==> src/rtl/serial_pkg.sv <==
// -----------------------------------------------------------------------------
// serial_pkg
// Shared definitions for the serial frame transmitter:
//   - state_t   : transmitter FSM state encoding
//   - TX_IDLE   : line level while nothing is being sent
//   - START_BIT : level of the frame start bit
//   - STOP_BIT  : level of the frame stop bit
// -----------------------------------------------------------------------------
package serial_pkg;

    typedef enum logic [2:0] {
        ST_IDLE   = 3'd0,
        ST_START  = 3'd1,
        ST_DATA   = 3'd2,
        ST_PARITY = 3'd3,
        ST_STOP   = 3'd4
    } state_t;

    localparam logic TX_IDLE   = 1'b1;
    localparam logic START_BIT = 1'b0;
    localparam logic STOP_BIT  = 1'b1;

endpackage

==> src/rtl/serial_frame_tx_if.sv <==
// -----------------------------------------------------------------------------
// serial_frame_tx_if
// Groups the buffer-write / transmit-control / status signals of the serial
// frame transmitter.
//   data, get, send                     : driven by the producer (master)
//   tx, busy, done, level, overflow     : driven by the transmitter (slave)
// -----------------------------------------------------------------------------
interface serial_frame_tx_if #(
    parameter int DATA_W = 8,
    parameter int DEPTH  = 6
);
    localparam int LW = $clog2(DEPTH + 1);

    logic [DATA_W-1:0] data;
    logic              get;
    logic              send;
    logic              tx;
    logic              busy;
    logic              done;
    logic [LW-1:0]     level;
    logic              overflow;

    modport master (
        output data, get, send,
        input  tx, busy, done, level, overflow
    );

    modport slave (
        input  data, get, send,
        output tx, busy, done, level, overflow
    );

endinterface

==> src/rtl/serial_bit_timer.sv <==
// -----------------------------------------------------------------------------
// serial_bit_timer
// Counts clk cycles inside one transmitted bit.
//   clk     : system clock, rising edge
//   rst     : synchronous reset, active-high
//   run     : count while high; the counter is cleared while low
//   bit_end : high on the last cycle of each bit (count == CLKS_PER_BIT-1)
// -----------------------------------------------------------------------------
module serial_bit_timer #(
    parameter int CLKS_PER_BIT = 4
) (
    input  logic clk,
    input  logic rst,
    input  logic run,
    output logic bit_end
);

    localparam int CW = (CLKS_PER_BIT > 1) ? $clog2(CLKS_PER_BIT) : 1;
    localparam logic [CW-1:0] LAST = CW'(CLKS_PER_BIT - 1);

    logic [CW-1:0] cnt_q;
    logic [CW-1:0] cnt_d;

    // Last-cycle flag of the current bit.
    always_comb begin
        bit_end = run && (cnt_q == LAST);
    end

    // Next count: clear when stopped, wrap after the last cycle of a bit.
    always_comb begin
        cnt_d = cnt_q;
        if (!run) begin
            cnt_d = {CW{1'b0}};
        end else if (cnt_q == LAST) begin
            cnt_d = {CW{1'b0}};
        end else begin
            cnt_d = cnt_q + CW'(1);
        end
    end

    // Cycle counter register.
    always_ff @(posedge clk) begin
        if (rst) begin
            cnt_q <= {CW{1'b0}};
        end else begin
            cnt_q <= cnt_d;
        end
    end

endmodule

==> src/rtl/serial_frame_tx.sv <==
// -----------------------------------------------------------------------------
// serial_frame_tx
// Buffers up to DEPTH words, then on send transmits all of them as
// asynchronous frames: start bit, DATA_W data bits LSB first, optional even
// parity bit, stop bit. Each bit lasts CLKS_PER_BIT clk cycles.
//   clk  : system clock, rising edge
//   rst  : synchronous reset, active-high
//   bus  : serial_frame_tx_if.slave
//          data/get    - word to buffer and its write strobe
//          send        - start transmitting everything buffered
//          tx          - serial line, idle high
//          busy        - transmission in progress
//          done        - one-cycle pulse when the last stop bit completes
//          level       - number of buffered words
//          overflow    - one-cycle pulse when a get is rejected
// Build option: define SERIAL_FRAME_TX_PARITY_EN to add an even parity bit.
// -----------------------------------------------------------------------------
module serial_frame_tx
    import serial_pkg::*;
#(
    parameter int DATA_W       = 8,
    parameter int DEPTH        = 6,
    parameter int CLKS_PER_BIT = 4
) (
    input  logic              clk,
    input  logic              rst,
    serial_frame_tx_if.slave  bus
);

    localparam int LW = $clog2(DEPTH + 1);
    localparam int PW = (DEPTH > 1) ? $clog2(DEPTH) : 1;
    localparam int BW = (DATA_W > 1) ? $clog2(DATA_W) : 1;

    function automatic logic [PW-1:0] ptr_inc(input logic [PW-1:0] p);
        if (p == PW'(DEPTH - 1)) begin
            return {PW{1'b0}};
        end else begin
            return p + PW'(1);
        end
    endfunction

    function automatic logic even_parity(input logic [DATA_W-1:0] w);
        return ^w;
    endfunction

    logic [DATA_W-1:0] mem_q [DEPTH];

    state_t        state_q,    state_d;
    logic [BW-1:0] bit_idx_q,  bit_idx_d;
    logic [PW-1:0] rd_ptr_q,   rd_ptr_d;
    logic [PW-1:0] wr_ptr_q,   wr_ptr_d;
    logic [LW-1:0] level_q,    level_d;
    logic          tx_q,       tx_d;
    logic          busy_q,     busy_d;
    logic          done_q,     done_d;
    logic          overflow_q, overflow_d;
    logic          wr_en_s;
    logic          run_s;
    logic          bit_end_s;

    assign run_s = (state_q != ST_IDLE);

    serial_bit_timer #(
        .CLKS_PER_BIT (CLKS_PER_BIT)
    ) u_timer (
        .clk     (clk),
        .rst     (rst),
        .run     (run_s),
        .bit_end (bit_end_s)
    );

    // Buffer writes, FSM next state, pointer/level updates and the next line level.
    always_comb begin
        state_d    = state_q;
        bit_idx_d  = bit_idx_q;
        rd_ptr_d   = rd_ptr_q;
        wr_ptr_d   = wr_ptr_q;
        level_d    = level_q;
        wr_en_s    = 1'b0;
        overflow_d = 1'b0;
        done_d     = 1'b0;
        tx_d       = TX_IDLE;

        // Words are only accepted while idle and not full.
        if (bus.get) begin
            if ((state_q == ST_IDLE) && (level_q != LW'(DEPTH))) begin
                wr_en_s  = 1'b1;
                wr_ptr_d = ptr_inc(wr_ptr_q);
                level_d  = level_q + LW'(1);
            end else begin
                overflow_d = 1'b1;
            end
        end else begin
            wr_en_s = 1'b0;
        end

        case (state_q)
            ST_IDLE: begin
                // A word written in the same cycle counts towards a non-empty buffer.
                if (bus.send && ((level_q != LW'(0)) || wr_en_s)) begin
                    state_d = ST_START;
                end else begin
                    state_d = ST_IDLE;
                end
            end
            ST_START: begin
                if (bit_end_s) begin
                    state_d = ST_DATA;
                end else begin
                    state_d = ST_START;
                end
            end
            ST_DATA: begin
                if (bit_end_s) begin
                    if (bit_idx_q == BW'(DATA_W - 1)) begin
                        bit_idx_d = {BW{1'b0}};
`ifdef SERIAL_FRAME_TX_PARITY_EN
                        state_d   = ST_PARITY;
`else
                        state_d   = ST_STOP;
`endif
                    end else begin
                        bit_idx_d = bit_idx_q + BW'(1);
                    end
                end else begin
                    state_d = ST_DATA;
                end
            end
            ST_PARITY: begin
                if (bit_end_s) begin
                    state_d = ST_STOP;
                end else begin
                    state_d = ST_PARITY;
                end
            end
            ST_STOP: begin
                if (bit_end_s) begin
                    rd_ptr_d = ptr_inc(rd_ptr_q);
                    level_d  = level_q - LW'(1);
                    if (level_q > LW'(1)) begin
                        state_d = ST_START;
                    end else begin
                        state_d = ST_IDLE;
                        done_d  = 1'b1;
                    end
                end else begin
                    state_d = ST_STOP;
                end
            end
            default: begin
                state_d = ST_IDLE;
            end
        endcase

        // The line is registered, so it is derived from the state being entered.
        case (state_d)
            ST_IDLE:   tx_d = TX_IDLE;
            ST_START:  tx_d = START_BIT;
            ST_DATA:   tx_d = mem_q[rd_ptr_q][bit_idx_d];
            ST_PARITY: tx_d = even_parity(mem_q[rd_ptr_q]);
            ST_STOP:   tx_d = STOP_BIT;
            default:   tx_d = TX_IDLE;
        endcase

        busy_d = (state_d != ST_IDLE);
    end

    // Control and output registers.
    always_ff @(posedge clk) begin
        if (rst) begin
            state_q    <= ST_IDLE;
            bit_idx_q  <= {BW{1'b0}};
            rd_ptr_q   <= {PW{1'b0}};
            wr_ptr_q   <= {PW{1'b0}};
            level_q    <= {LW{1'b0}};
            tx_q       <= TX_IDLE;
            busy_q     <= 1'b0;
            done_q     <= 1'b0;
            overflow_q <= 1'b0;
        end else begin
            state_q    <= state_d;
            bit_idx_q  <= bit_idx_d;
            rd_ptr_q   <= rd_ptr_d;
            wr_ptr_q   <= wr_ptr_d;
            level_q    <= level_d;
            tx_q       <= tx_d;
            busy_q     <= busy_d;
            done_q     <= done_d;
            overflow_q <= overflow_d;
        end
    end

    // Word buffer; contents need no reset.
    always_ff @(posedge clk) begin
        if (!rst && wr_en_s) begin
            mem_q[wr_ptr_q] <= bus.data;
        end
    end

    assign bus.tx       = tx_q;
    assign bus.busy     = busy_q;
    assign bus.done     = done_q;
    assign bus.level    = level_q;
    assign bus.overflow = overflow_q;

endmodule

==> src/flat_wrapper.sv <==
// flat-port wrapper written by rule: the top's interface ports become plain ports
module serial_frame_tx_flat import serial_pkg::*;
#(
    parameter int DATA_W       = 8,
    parameter int DEPTH        = 6,
    parameter int CLKS_PER_BIT = 4
)
  (clk, rst, bus_data, bus_get, bus_send, bus_tx, bus_busy, bus_done, bus_level, bus_overflow);
  serial_frame_tx_if #(.DATA_W(DATA_W), .DEPTH(DEPTH)) bus_i ();
  input  logic clk;
  input  logic rst;
  input wire logic [$bits(bus_i.data)-1:0] bus_data;
  input wire logic [$bits(bus_i.get)-1:0] bus_get;
  input wire logic [$bits(bus_i.send)-1:0] bus_send;
  output wire logic [$bits(bus_i.tx)-1:0] bus_tx;
  output wire logic [$bits(bus_i.busy)-1:0] bus_busy;
  output wire logic [$bits(bus_i.done)-1:0] bus_done;
  output wire logic [$bits(bus_i.level)-1:0] bus_level;
  output wire logic [$bits(bus_i.overflow)-1:0] bus_overflow;
  assign bus_i.data = bus_data;
  assign bus_i.get = bus_get;
  assign bus_i.send = bus_send;
  assign bus_tx = bus_i.tx;
  assign bus_busy = bus_i.busy;
  assign bus_done = bus_i.done;
  assign bus_level = bus_i.level;
  assign bus_overflow = bus_i.overflow;
  serial_frame_tx #(.DATA_W(DATA_W), .DEPTH(DEPTH), .CLKS_PER_BIT(CLKS_PER_BIT)) u_core (.clk(clk), .rst(rst), .bus(bus_i));
endmodule
==> config.mk <==
export PLATFORM = asap7
export DESIGN_NAME = serial_frame_tx_flat
export DESIGN_NICKNAME = d
export VERILOG_FILES = /design/src/rtl/serial_pkg.sv /design/src/rtl/serial_frame_tx_if.sv /design/src/rtl/serial_bit_timer.sv /design/src/rtl/serial_frame_tx.sv /design/src/flat_wrapper.sv
export SDC_FILE = /design/constraint.sdc
export NUM_CORES = 1
export LEC_CHECK = 0
export BUFFER_PORTS_ARGS = -buffer_cell BUFx2_ASAP7_75t_R
export CAP_MARGIN = 30
export CORE_AREA = 1 1 8.4 15.8
export CORNER = BC
export CTS_BUF_LIST = BUFx16f_ASAP7_75t_R
export DETAILED_ROUTE_END_ITERATION = 6
export DIE_AREA = 0 0 9.4 16.8
export PLACE_DENSITY = 0.71
export SLEW_MARGIN = 20
export SYNTH_ARGS = -nofsm -noshare
export SYNTH_HDL_FRONTEND = slang
export SYNTH_SLANG_ARGS = --single-unit
==> constraint.sdc <==
# times in ps, capacitances in fF
create_clock -name clk -period 280 [get_ports clk]
set_input_delay 84 -clock clk [delete_from_list [all_inputs] [get_ports clk]]
set_output_delay 84 -clock clk [all_outputs]
set_load 10 [all_outputs]
==> impl_metrics.ini, run 1 <==
[synthesis]
synth_top_cell_area_share_pct = 40.1
synth_area_um2 = 52.4
ys_seq_elements = 72
synthFlopType = DFFHQNx1
yosysUniqueCellTypes = 29
yosysTopAreaCell = DFFHQNx1
ys_seq_area_share_pct = 40.1
synth_fp_nets = 423
yosys_warnings = 1
avgSynthCellArea_um2 = 0.128
synth_area_leaders = DFFHQNx1 40%, NAND2x1 9.2%, AO21x1 9.0%
ys_async_sr_fraction_pct = 0
yosysMostFrequentCell = DFFHQNx1
postSynthCellCount = 411
yosys-top-cells-count = 72 x DFFHQNx1, 55 x NAND2x1, 54 x AO21x1, 34 x INVx1, 34 x OA21x2

[clock_tree]
htreeDepth = 3
hold_buffers = 0
clock_sinks = 72
insertion_delay_ps = 38
ctsRootBufferMaster = BUFx16f
cts_tree = built
clk_pin_slew_worst_paths_ps = 9
cts_setup_buffers = 0
cts_buffer_depth = 2
post_cts_resized = 0
cts_buffers = 9

[placed_design]
place.gp.congestion = 0.527
io_buffers = 18
hpwl_um = 666
place_ws_ps = 34.9
place_area_um2 = 55.9

[global_route]
grt_pass1_wl_um = 1480
grt_pass1_vias = 3179
overflow = 0
grt_max_degree = 33
track_usage_pct = 7.38

[setup_path]
slowest_delay_ps = 54
required_ps = 311
cpMaxStageDelayCell = DFFHQNx1
cp_max_fo = 16
arrival_ps = 278
rrSetupSlack_ps = 34
crit_path_end_kind = register
criticalPathCategory = reg2reg
endpoint = u_core.bus.tx$_SDFF_PP1_
crit_top_cell = AO21x1
crit_chain = INVx2, OA211x2, AO21x1, AO21x1, AO31x2, XOR2x2, XNOR2x2, AO21x2
ff2ff_path_depth = 8
r2r_end = u_core.bus.tx$_SDFF_PP1_
cp-start-kind = register

[timing]
max_freq_mhz = 4060
setup_viol = 0
period_minus_slack_ps = 246
slew_headroom_pct = 82.1
timing.final.ws_setup_ps = 33.6
hold_violations = 0
period_share_pct = 88.0
worst_pin_slew_ps = 57.3
hold_slack_ps = 42.4
rsz0062_at_grt = no
fin_skew_ps = 3.21
slew_viol_final = 0
fin_tns_setup_ps = 0

[detailed_routing]
finalWirelength_um = 897
first_iter_violations = 50
wl_per_cell_um = 1.66
drtAntennaViolNets = 0
wl_m4_um = 43
via_per_inst = 6.15
routed-wl-m3_um = 513
drc = 0
vias = 3320
m2_length_um = 321
drtPass1Iterations = 3

[cells_and_area]
post-route-util_pct = 55.5
fin_nets = 439
final_cell_area_um2 = 59.5
antenna_cells = 0
syn2layout_area_growth_pct = 13.5
layout-drive-gt1-share_pct = 31.3

[min_path]
hp-class = reg2reg

[run]
maxCapViolCount = 0

[power_and_ir_drop]
irDropWorstVdd_mv = 5.53
powerDensity_mw_per_mm2 = 23600
p_leak_uw = 0.0388

[die]
pin_count = 19
initial_utilization_pct = 49.0
die_w_um = 9.40
dieArea_um2 = 158
core_area_um2 = 107
rows = 54
die_h_um = 16.8

[outcome]
outcome = finished clean
==> sequential cells by signal (all words and copies together) (netlist names), named ones only <==
signal / cells
u_core.bus.level: 3
u_core.bus.tx: 1
u_core.bus.overflow: 1
u_core.bit_idx_q: 3
u_core.mem_q: 48
u_core.state_q: 3
u_core.bus.done: 1
u_core.bus.busy: 1
u_core.u_timer.cnt_q: 2
u_core.rd_ptr_q: 3
u_core.wr_ptr_q: 3
==> worst max-delay path, delay by kind of cell (launching register included) <==
kind | cells | cell delay (ps)
AO/OA/AOI/OAI | 5 | 110
flip-flops | 1 | 54
XOR/XNOR | 2 | 48
buffers and inverters | 1 | 26
==> final cells by class <==
cell class	instances	area (um2)
fill	529	47.6
multi-input combinational	279	27.7
sequential	72	21.0
clock buffer	10	3.21
tap	108	3.15
timing repair buffer	28	2.36
inverter	37	1.69
clock inverter	6	0.394
==> how the worst min path moves through the flow <==
| stage | to | depth (start not counted) | startpoint |
|---|---|---|---|
| after floorplan | u_core.wr_ptr_q[2]$_SDFFE_PP0P_ | 1 | u_core.wr_ptr_q[2]$_SDFFE_PP0P_ |
| after global placement | u_core.wr_ptr_q[2]$_SDFFE_PP0P_ | 1 | u_core.wr_ptr_q[2]$_SDFFE_PP0P_ |
| after detailed placement | u_core.wr_ptr_q[2]$_SDFFE_PP0P_ | 1 | u_core.wr_ptr_q[2]$_SDFFE_PP0P_ |
| after CTS | u_core.wr_ptr_q[2]$_SDFFE_PP0P_ | 1 | u_core.wr_ptr_q[2]$_SDFFE_PP0P_ |
| after global routing | u_core.wr_ptr_q[1]$_SDFFE_PP0P_ | 1 | u_core.wr_ptr_q[1]$_SDFFE_PP0P_ |
| final | u_core.wr_ptr_q[2]$_SDFFE_PP0P_ | 1 | u_core.wr_ptr_q[2]$_SDFFE_PP0P_ |
==> cell usage in the layout, fill, tap and decap left out, types with 7 or more instances in the layout <==
master,synthesis,layout
AO21x1,54,54
XNOR2x2,10,10
NOR2x1,30,30
OR3x1,15,15
DFFHQNx1,72,72
AND2x2,17,17
AND3x1,16,16
OA211x2,14,14
BUFx2,13,18
INVx1,34,35
BUFx16f,0,10
OA21x2,34,34
BUFx3,6,7
NAND2x1,55,55
==> where the power goes <==
group | total (uW) | internal [uW] | switching (uW)
Sequential | 581 | 521 | 60.0
Clock | 507 | 331 | 176
Combinational | 318 | 194 | 124
Total | 1410 | 1050 | 360
==> layer usage <==
metal | up-vias | part of all wire, % | global-route usage [%]
M1 | 1406 | - | -
M2 | 1792 | 36 | 14.1
M3 | 106 | 57 | 17.2
M4 | 16 | 4.8 | 1.72
M5 | 0 | 2.0 | 2.30
M6 | 0 | 0 | 0
M7 | - | 0 | 0
==> cells by family (layout without fill, tap and decap cells) <==
| family | Yosys count | in the layout | synth area share, % |
|---|---|---|---|
| xor+xnor | 13 | 13 | 3.98 |
| flops | 72 | 72 | 40.1 |
| simple gates | 150 | 150 | 25.6 |
| buf+inv | 60 | 81 | 7.15 |
| compound gates | 116 | 116 | 23.2 |
==> through the flow <==
stage / power (uW) / std cells
after floorplan: 875 / 411
after global placement: 905 / 524
after detailed placement: 908 / 524
after CTS: 1410 / 540
after global routing: 1440 / 540
final: 1410 / 540
Power figures use the tool's default switching activity.
==> run 2, diff against run 1 <==
CORE_AREA = 1 1 8.3 15.7   (was 1 1 8.4 15.8)
DIE_AREA = 0 0 9.3 16.7   (was 0 0 9.4 16.8)
GPL_ROUTABILITY_DRIVEN = 0   (was default)
SYNTH_HIERARCHICAL = 1   (was default)
SYNTH_MINIMUM_KEEP_SIZE = 0   (was default)
==> impl_metrics.ini, run 2 <==
[synthesis]
ys_seq_area_share_pct = 41.0
synth_area_leaders = DFFHQNx1 41%, AO21x1 11%, NOR2x1 9.1%
avgSynthCellArea_um2 = 0.129
synth_area_um2 = 51.1
yosysTopAreaCell = DFFHQNx1
yosys_warnings = 34
yosysMostFrequentCell = DFFHQNx1
yosys-top-cells-count = 72 x DFFHQNx1, 62 x AO21x1, 53 x NOR2x1, 47 x INVx1, 21 x AND2x2
synth_top_cell_area_share_pct = 41.0
synthFlopType = DFFHQNx1
yosysUniqueCellTypes = 34
ys_seq_elements = 72
synth_fp_nets = 407
ys_async_sr_fraction_pct = 0
postSynthCellCount = 395

[cells_and_area]
final_cell_area_um2 = 57.9
layout-drive-gt1-share_pct = 26.9
fin_nets = 428
syn2layout_area_growth_pct = 13.2
largest_reg_flops = 48
largest-register = u_core/mem_q
layout.cells.most_common = DFFHQNx1
antenna_cells = 0
layout_common_cells = 72 x DFFHQNx1, 62 x AO21x1, 53 x NOR2x1, 49 x INVx1, 21 x AND2x2

[setup_path]
crit_path_end_kind = register
ff2ff_path_depth = 10
criticalPathCategory = reg2reg
cp-start-kind = register
cpMaxStageDelayCell = DFFHQNx1
slowest_delay_ps = 38
crit_chain = AND3x4, INVx1, AND3x1, AND4x1, XNOR2x2, AND2x2, OR3x1, OAI21x1, OA21x2, AO21x2
r2r-start = u_core/state_q[2]$_SDFF_PP0_
r2r_end = u_core/bus.tx$_SDFF_PP1_
required_ps = 307
cp_max_fo = 6
rrSetupSlack_ps = 23
arrival_ps = 284

[detailed_routing]
wl_per_cell_um = 1.43
vias = 3064
finalWirelength_um = 753
drtPass1Iterations = 3
drc = 0
drtAntennaViolNets = 0
via_per_inst = 5.80
first_iter_violations = 59

[min_path]
hp-start = u_core/wr_ptr_q[1]$_SDFFE_PP0P_
min_to = u_core/wr_ptr_q[1]$_SDFFE_PP0P_
hold_depth = 1
hp-class = reg2reg

[die]
core_area_um2 = 106
rows = 54
die_h_um = 16.7
pin_count = 19
dieArea_um2 = 155
initial_utilization_pct = 48.5
die_w_um = 9.30

[outcome]
outcome = finished clean

[clock_tree]
clock_sinks = 72
clk_pin_slew_worst_paths_ps = 9
cts_buffer_depth = 2
ctsRootBufferMaster = BUFx16f
htreeDepth = 3
post_cts_resized = 0
cts_setup_buffers = 0
cts_buffers = 9
cts_tree = built
insertion_delay_ps = 37
hold_buffers = 0

[global_route]
track_usage_pct = 6.35
grt_pass1_wl_um = 1270
overflow = 0
grt_pass1_vias = 2931
grt_max_degree = 33

[timing]
setup_viol = 0
slew_viol_final = 0
period_share_pct = 91.7
rsz0062_at_grt = no
period_minus_slack_ps = 257
fin_tns_setup_ps = 0
slew_headroom_pct = 83.6
hold_violations = 0
fin_skew_ps = 3.22
hold_slack_ps = 43.1
max_freq_mhz = 3890
worst_pin_slew_ps = 52.5

[power_and_ir_drop]
irDropWorstVdd_mv = 6.96
p_leak_uw = 0.0365
powerDensity_mw_per_mm2 = 24900
power.total_uw = 1440

[placed_design]
place_area_um2 = 54.4
hpwl_um = 547
io_buffers = 18

[run]
maxCapViolCount = 0
run 2: critical path: cells and delay by family (launching register included):
kind | cells | cell delay (ps)
xor gates and xnor gates | 1 | 32
AOI/OAI and AO/OA | 3 | 36
DFF | 1 | 38
and+or+nand+nor | 5 | 128
buffers and inverters | 1 | 11
run 2: layer usage:
| metal | vias to the layer above | track usage, % | wire, um |
|---|---|---|---|
| M6 | 0 | 0 | 0 |
| M2 | 1614 | 13.8 | 317 |
| M7 | - | 0 | 0 |
| M5 | 0 | 2.61 | 25 |
| M4 | 25 | 2.20 | 38 |
| M3 | 101 | 12.5 | 372 |
| M1 | 1324 | - | - |
run 2: cell type report:
type	instances	area [um2]
fill	536	47.6
multi-input combinational	255	25.8
sequential	72	21.0
clock buffer	10	3.21
tap	108	3.15
timing repair buffer	29	2.33
inverter	49	2.17
clock inverter	5	0.277
run 2: metrics by stage:
stage | util [%] | setup slack (ps) | std cells
3_5_place_dp | 51.6 | 21.9 | 513
3_3_place_gp | 51.6 | 24.6 | 513
5_1_grt | 54.9 | 17.1 | 528
6_report | 54.9 | 23.1 | 528
4_1_cts | 54.9 | 23.3 | 528
2_1_floorplan | - | 13.6 | 395
run 2: logic make-up (layout without fill, tap and decap cells):
family / after synthesis / in the layout / synth area share (%)
buffers and inverters: 68 / 93 / 8.58
AOI/OAI and AO/OA: 104 / 104 / 21.0
DFF: 72 / 72 / 41.0
xor gates and xnor gates: 17 / 17 / 5.47
and+or+nand+nor: 134 / 134 / 23.9
run 2: worst max-delay path by stage:
stage,startpoint,endpoint,slack (ps),cells after the start
after floorplan,u_core/state_q[2]$_SDFF_PP0_,u_core/bus.tx$_SDFF_PP1_,14,10
after global placement,u_core/state_q[2]$_SDFF_PP0_,u_core/bus.tx$_SDFF_PP1_,25,10
after detailed placement,u_core/state_q[2]$_SDFF_PP0_,u_core/bus.tx$_SDFF_PP1_,22,10
after CTS,u_core/state_q[2]$_SDFF_PP0_,u_core/bus.tx$_SDFF_PP1_,23,10
after global routing,u_core/state_q[2]$_SDFF_PP0_,u_core/bus.tx$_SDFF_PP1_,17,10
final,u_core/state_q[2]$_SDFF_PP0_,u_core/bus.tx$_SDFF_PP1_,23,10
run 2: report_power, final:
part	switching, uW	internal, uW
Combinational	151	198
Sequential	56.4	538
Clock	172	328
Total	379	1060
==> run 3, diff against run 2 <==
==> constraint.sdc (replaced) <==
# times in ps, capacitances in fF
create_clock -name clk -period 280 [get_ports clk]
set_input_delay 14 -clock clk [delete_from_list [all_inputs] [get_ports clk]]
set_output_delay 14 -clock clk [all_outputs]
set_load 10 [all_outputs]
==> impl_metrics.ini, run 3 (synthesis results as in run 2) <==
[outcome]
outcome = finished clean

[die]
dieArea_um2 = 155
rows = 54
initial_utilization_pct = 48.5
core_area_um2 = 106
die_h_um = 16.7
pin_count = 19
die_w_um = 9.30

[run]
maxCapViolCount = 0

[setup_path]
criticalPathCategory = reg2reg
crit_path_end_kind = register
cp_max_fo = 6
arrival_ps = 283
r2r-start = u_core/state_q[2]$_SDFF_PP0_
cp-start-kind = register
crit_start = u_core/state_q[2]$_SDFF_PP0_
required_ps = 307

[cells_and_area]
layout.cells.most_common = DFFHQNx1
fillers = 541
antenna_cells = 0
layout-drive-gt1-share_pct = 28.5
largest_reg_flops = 48
layout_common_cells = 72 x DFFHQNx1, 62 x AO21x1, 53 x NOR2x1, 48 x INVx1, 28 x BUFx2
syn2layout_area_growth_pct = 14.3
multi_input_area_um2 = 25.8
fin_nets = 436
largest-register = u_core/mem_q
seqCellArea_um2 = 21.0

[min_path]
hp-class = in2reg
hp-start = rst

[detailed_routing]
drtAntennaViolNets = 0
wl_per_cell_um = 1.37
finalWirelength_um = 735
drc = 0
drtPass1Iterations = 3
first_iter_violations = 65
wl_m4_um = 32
via_per_inst = 5.67
vias = 3037
routed-wl-m3_um = 358
m2_length_um = 321

[clock_tree]
cts_tree = built
htreeDepth = 3
clock_sinks = 72
cts_buffer_depth = 2
cts_setup_buffers = 0
cts_buffers = 9
clk_pin_slew_worst_paths_ps = 9
ctsRootBufferMaster = BUFx16f
insertion_delay_ps = 37

[timing]
worst_pin_slew_ps = 108
slew_headroom_pct = 66.3
fin_skew_ps = 3.60
slew_viol_final = 0
rsz0062_at_grt = no
hold_violations = 0
max_freq_mhz = 3900
setup_viol = 0
period_share_pct = 91.6
period_minus_slack_ps = 256
fin_tns_setup_ps = 0

[power_and_ir_drop]
p_int_uw = 1070
p_leak_uw = 0.0368
clkPwrFrac_pct = 34.5
seqPwrFrac_pct = 41.2
switching_share_pct = 26.2
p_sw_uw = 379
powerDensity_mw_per_mm2 = 24700
power.total_uw = 1450
irDropWorstVdd_mv = 7.44
pwr-share-comb_pct = 24.4

[global_route]
grt_pass1_vias = 2965
grt_pass1_wl_um = 1280
track_usage_pct = 6.28
grt_max_degree = 33
overflow = 0

[placed_design]
hpwl_um = 538
io_buffers = 18
[run 3: changes by cell type in the layout (fill, tap and decap cells not counted), sizes merged]
cell and change:
BUF +8
[run 3: cell type report]
cell class | instances | area share (%)
repair buffers | 37 | 4.94
multi-input cells | 255 | 44.1
clock inverters | 5 | 0.474
flip-flops and latches | 72 | 35.9
clock buffers | 10 | 5.49
well taps | 108 | 5.39
inverters | 49 | 3.72
[run 3: what timing repair did]
action / CTS / global route
endpoints found under the hold margin: 40 / 0
resized for setup: 0 / 0
setup endpoints to repair: 0 / 0
hold buffers: 10 / 0
[run 3: layer usage]
layer	track usage (%)	up-vias	part of all wire, %
M1	-	1339	-
M2	14.2	1580	44
M3	12.4	96	49
M4	1.28	22	4.4
M5	2.74	0	3.0
M6	0	0	0
M7	0	-	0
[run 3: power by group through the flow]
stage / clock (uW) / combinational [uW] / sequential (uW)
floorplan: 0 / 320 / 600
global placement: 0 / 347 / 605
detailed placement: 0 / 349 / 604
CTS: 503 / 354 / 596
global route: 514 / 370 / 599
finish: 498 / 352 / 595
[run 3: worst max-delay path, stage by stage, from the launching register on]
cell,delay [ps]
DFFHQNx1,39
AND3x4,27
INVx1,11
AND3x1,29
AND4x1,33
XNOR2x2,32
AND2x2,16
OR3x1,22
OAI21x1,6
OA21x2,16
AO21x2,14
[run 3: path summary, 6_finish.rpt]
kind / to / slack [ps] / depth (start not counted)
max reg2reg: u_core/bus.tx$_SDFF_PP1_ / 24 / 10
min reg2reg: u_core/wr_ptr_q[1]$_SDFFE_PP0P_ / 43 / 1
max: u_core/bus.tx$_SDFF_PP1_ / 24 / 10
min: u_core/bus.level[0]$_SDFF_PP0_ / 4 / 3
[run 3: through the flow]
step / util (%) / std cells / area (um2) / hold slack [ps] / setup slack (ps)
finish: 55.4 / 536 / 58.5 / 4.43 / 23.6
global route: 55.4 / 536 / 58.5 / 5.60 / 16.3
CTS: 55.4 / 536 / 58.5 / 2.96 / 24.0
detailed placement: 51.4 / 511 / 54.2 / 31.4 / 21.9
global placement: 51.4 / 511 / 54.2 / 31.3 / 23.9
floorplan: - / 395 / 51.1 / 17.6 / 13.6
